==> src/rtl/fetch_aligner.sv <==
// rtl/fetch_aligner.sv - instruction fetch and halfword realignment buffer; RV32C support under FETCH_ALIGNER_COMPRESSED_EN
module fetch_aligner #(
  parameter logic [31:0] RESET_PC = 32'h0000_0000
) (
  input  logic        i_clk,
  input  logic        i_rst_n,
  input  logic        i_redirect,
  input  logic [31:0] i_redirect_pc,
  output logic        o_mem_req,
  output logic [31:0] o_mem_addr,
  input  logic        i_mem_ack,
  input  logic [31:0] i_mem_rdata,
  output logic        o_inst_valid,
  input  logic        i_inst_ready,
  output logic [31:0] o_inst,
  output logic [31:0] o_inst_pc,
  output logic        o_compressed
);

`ifdef FETCH_ALIGNER_COMPRESSED_EN
  localparam bit COMP_EN = 1'b1;
`else
  localparam bit COMP_EN = 1'b0;
`endif

  // Without compressed support every PC is word aligned, so bit 1 is dropped too.
  localparam logic [31:0] PC_MASK = COMP_EN ? 32'hFFFF_FFFE : 32'hFFFF_FFFC;

  // Halfword FIFO packed into one vector: entry 0 (oldest) in bits [15:0].
  // Bits above cnt halfwords are kept at zero so a push can simply OR in.
  logic [63:0] hw_q;
  logic [2:0]  cnt;
  logic [31:0] head_pc;
  logic [31:0] fetch_addr;
  logic        drop_hi;

  logic [15:0] h0;
  logic [15:0] h1;
  logic        is_comp;
  logic        inst_valid;
  logic        pop;
  logic        ack;
  logic [2:0]  pop_n;
  logic [2:0]  cnt_after_pop;
  logic [2:0]  push_n;
  logic [31:0] push_data;
  logic [63:0] hw_next;

  assign h0 = hw_q[15:0];
  assign h1 = hw_q[31:16];

  // Head decode, pop/push sizing, request generation and next buffer image
  always_comb begin
    is_comp       = COMP_EN && (h0[1:0] != 2'b11);
    inst_valid    = is_comp ? (cnt >= 3'd1) : (cnt >= 3'd2);
    pop           = inst_valid & i_inst_ready & ~i_redirect;
    pop_n         = !pop ? 3'd0 : (is_comp ? 3'd1 : 3'd2);
    cnt_after_pop = cnt - pop_n;
    o_mem_req     = i_rst_n & (cnt_after_pop <= 3'd2) & ~i_redirect;
    ack           = i_mem_ack & o_mem_req;
    if (drop_hi) begin
      push_data = {16'h0000, i_mem_rdata[31:16]};
      push_n    = ack ? 3'd1 : 3'd0;
    end else begin
      push_data = i_mem_rdata;
      push_n    = ack ? 3'd2 : 3'd0;
    end
    hw_next = hw_q >> {pop_n, 4'b0000};
    if (ack) begin
      hw_next = hw_next | ({32'h0000_0000, push_data} << {cnt_after_pop, 4'b0000});
    end
  end

  assign o_mem_addr   = fetch_addr;
  assign o_inst_valid = inst_valid;
  assign o_compressed = inst_valid & is_comp;
  assign o_inst       = !inst_valid ? 32'h0 : (is_comp ? {16'h0000, h0} : {h1, h0});
  assign o_inst_pc    = inst_valid ? head_pc : 32'h0;

  // Buffer, count and PC state; a redirect flushes and overrides ack and pop
  always_ff @(posedge i_clk or negedge i_rst_n) begin
    if (!i_rst_n) begin
      hw_q       <= 64'h0;
      cnt        <= 3'd0;
      head_pc    <= RESET_PC & PC_MASK;
      fetch_addr <= {RESET_PC[31:2], 2'b00};
    end else if (i_redirect) begin
      hw_q       <= 64'h0;
      cnt        <= 3'd0;
      head_pc    <= i_redirect_pc & PC_MASK;
      fetch_addr <= {i_redirect_pc[31:2], 2'b00};
    end else begin
      hw_q    <= hw_next;
      cnt     <= cnt_after_pop + push_n;
      head_pc <= head_pc + {28'h0, pop_n, 1'b0};
      if (ack) begin
        fetch_addr <= fetch_addr + 32'd4;
      end
    end
  end

`ifdef FETCH_ALIGNER_COMPRESSED_EN
  // A halfword-offset target skips the low half of the first fetched word
  always_ff @(posedge i_clk or negedge i_rst_n) begin
    if (!i_rst_n) begin
      drop_hi <= RESET_PC[1];
    end else if (i_redirect) begin
      drop_hi <= i_redirect_pc[1];
    end else if (ack) begin
      drop_hi <= 1'b0;
    end
  end
`else
  assign drop_hi = 1'b0;
`endif

endmodule

==> config.mk <==
export PLATFORM = ihp-sg13g2
export DESIGN_NAME = fetch_aligner
export DESIGN_NICKNAME = d
export VERILOG_FILES = /design/src/rtl/fetch_aligner.sv
export SDC_FILE = /design/constraint.sdc
export NUM_CORES = 1
export LEC_CHECK = 0
export ABC_AREA = 1
export BUFFER_PORTS_ARGS = -buffer_cell sg13g2_buf_4
export CAP_MARGIN = 20
export CORE_AREA = 22 22 161 199
export CTS_CLUSTER_DIAMETER = 30
export DETAILED_ROUTE_END_ITERATION = 16
export DIE_AREA = 0 0 183 221
export GPL_ROUTABILITY_DRIVEN = 0
export PLACE_DENSITY = 0.77
export REMOVE_ABC_BUFFERS = 1
export SLEW_MARGIN = 10
export SYNTH_ARGS = -nofsm -noshare
export SYNTH_HDL_FRONTEND = slang
export SYNTH_SLANG_ARGS = --single-unit
==> constraint.sdc <==
create_clock -name i_clk -period 2.2 [get_ports i_clk]
set_input_delay 0.22 -clock i_clk [delete_from_list [all_inputs] [get_ports i_clk]]
set_output_delay 0.22 -clock i_clk [all_outputs]
set_load 0.01 [all_outputs]
==> results.yml <==
clock_tree:
  clock-sinks: 126
  cts_buffers: 49
  path_clk_slew_ps: 20
  cts_buffer_depth: 3
  cts_tree: "done"
  cts_max_level: 5
  root_buffer: "buf_8"
  insertion_delay_ps: 370
floorplanning:
  fp-row-count: 46
  die_y_um: 221
  dieWidth_um: 183
  nWellTaps: 0
  io_pins: 168
  dieArea_um2: 40440
  core_area_um2: 24120
  initial_utilization_pct: 48.20
layout:
  finalNetCount: 1146
  area_delta_synth_final_pct: 39.93
  n_antenna_cell: 0
  fin_cells: 1077
  drive_gt1_share_pct: 23.31
power:
  vdd_drop_max_v: 0.006012
  power.density_nw_per_um2: 424.0
  leakage_nw: 622.8
  power_mw: 6.898
setup_path:
  criticalPathCategory: "flop to flop"
  max_stage_delay_ps: 190
  path_cells: "nand2_2 > nor2b_2 > nand2_2 > nor2_2 > nand2_2 > nor2b_2 > nand2_2 > nor2_2 > nand2_2 > nor2_2 > nand2_2 > nor3_2 > nand4_1 > buf_1 > nor3_2 > nand4_1 > nor3_2 > nand3_1 > nor3_2 > nand2_2 > nand2b_1 > nand3_1 > nand2_1"
  path_max_fanout: 3
  worst_setup_path_start_kind: "flop"
  required_ps: 2440
  worstSetupEndpointType: "flop"
  worstPathArrival_ps: 2510
  crit_slowest_cell: "dfrbpq_1"
  cp_common_cell: "nand2_2"
sta:
  slew-limit-headroom_pct: 86.54
  hold_slack_ps: 27.59
  period_share_pct: 103.0
  drv_slew: 0
  hold_viol: 0
  fmax_ghz: 0.4413
  fanout_violations: 1
  tightest_slew_ps: 337.5
  rsz0062_at_grt: "true"
  finalSetupViolations: 7
  tns_ps: -246.0
  fin_crit_ps: 2266
  fin_ws_ps: -65.97
  finClkSkew_ps: 11.21
grt:
  grt_max_degree: 17
  overflow: 0
  antenna_found_initial: 0
  grt_usage_pct: 9.207
  first_global_vias: 6299
  grt_first_pass_wirelength_um: 42600
synthesis:
  synth_cell_types: 27
  syn_avg_cell_area_um2: 15.06
  synth_compound_area_share_pct: 14.21
  synth_comb_area_leader: "simple AND/OR/NAND/NOR gates"
  netlist_area_um2: 11630
  ys_top_cells_by_count: "dfrbpq_1 (126), nor2_1 (124), inv_1 (98), nand2_1 (89), a22oi_1 (75)"
  synthMuxAreaShare_pct: 0
  netlist_instances: 772
  seq_area_frac_synth_pct: 53.10
  synth_xor_area_share_pct: 1.998
  synth_seq_cells: 126
  synth_area_leader_cell: "dfrbpq_1"
  yosys_warnings: 1
  synth_simple_gate_area_share_pct: 22.71
  synthTopCellsByArea: "dfrbpq_1 (53%), nor2_1 (7.7%), a22oi_1 (7.0%), nand2_1 (5.6%), inv_1 (4.6%)"
  synth_most_common_cell: "dfrbpq_1"
  synth_top_area_share_pct: 53.10
  synth-main-ff-cell: "dfrbpq_1"
worst_hold_path:
  hold_class: "input port to flop"
outcome:
  violations: "max-fanout violations, negative setup slack"
  status: "complete, but fails checks"
place:
  dp_cells: 1005
  dp_slack_ps: -130.1
  port_buffers: 160
  place_hpwl_um: 21700
detailed_routing:
  dr.first_iter.drc_count: 330
  vias: 6276
  detail_route.vias_per_cell: 5.827
  final_antenna_net_count: 0
  drc: 0
  drt-wirelength-per-cell_um: 25.83
  totalWireLength_um: 27820
  dr.pass1.iters: 4
job:
  maxCapViolCount: 0
cell families (layout without fill, tap and decap cells):
logic type | Yosys count | after routing
AND/OR/NAND/NOR | 320 | 320
buffers and inverters | 150 | 451
AO/OA/AOI/OAI | 159 | 159
other | 1 | 5
XOR/XNOR | 16 | 16
flip-flops | 126 | 126
where the power goes:
part	total, mW	internal [mW]	switching, mW
logic	0.575	0.268	0.307
registers	3.31	3.25	0.0638
clock network	3.01	2.15	0.856
worst max-delay path: cells and delay by family, from the launching register on:
kind                   cells  cell delay [ps]
buffers and inverters      1              110
DFF                        1              190
and+or+nand+nor           22             1860
final timing paths:
kind	slack, ps	endpoint	cells past startpoint	start
setup / recovery	-70	o_mem_addr[31]	23	o_mem_addr[2]
hold / removal	30	head_pc[23]	3	i_redirect_pc[23]
setup reg to reg	-70	o_mem_addr[31]	23	o_mem_addr[2]
hold reg to reg	300	hw_q[0]	2	hw_q[0]
max in group asynchronous	1010	hw_q[33]	6	i_rst_n
min in group asynchronous	260	cnt[1]	2	i_rst_n
placed cells by master (no fill, tap or decap), drive strengths merged, types with 14 or more instances in the layout:
cell | Yosys | final
a22oi | 75 | 75
nor2b | 23 | 23
nand3 | 41 | 41
buf | 52 | 345
dfrbpq | 126 | 126
o21ai | 51 | 51
inv | 98 | 100
nor2 | 128 | 128
nand2 | 95 | 95
a21oi | 19 | 19
a221oi | 14 | 14
registers in the layout (all words and copies together), names as in the netlist:
name        flops
head_pc        30
hw_q           64
cnt             2
o_mem_addr     30
stage by stage:
stage	util (%)	area (um2)
after detailed placement	60.09	14500
final	67.45	16270
after global routing	67.45	16270
after global placement	60.09	14500
after CTS	66.97	16150
after floorplan	-	11270
routing by layer:
metal / wire length [um] / vias up / track usage (%)
Metal1: - / 3278 / -
Metal2: 15520 / 2852 / 24.38
Metal3: 11440 / 146 / 13.61
Metal4: 851 / 0 / 0.1126
Metal5: 0 / - / 0
layout make-up:
class / instances / area [um2]
Sequential cell: 126 / 6173
Fill cell: 1171 / 7851
Clock buffer: 49 / 1504
Multi-Input combinational cell: 495 / 4552
Inverter: 98 / 538.9
Timing Repair Buffer: 302 / 3455
Clock inverter: 2 / 10.89
Tie cell: 5 / 36.29
what timing repair did:
action / 4_1_cts / 5_1_grt
endpoints found under the hold margin: 0 / 6
setup buffers: 16 / 5
cloned: 0 / 0
endpoints found under the setup margin: 9 / 17
pin swaps: 2 / 3
gates resized for setup: 3 / 9
hold buffers: 0 / 6
(Power assumes the default switching activity.)
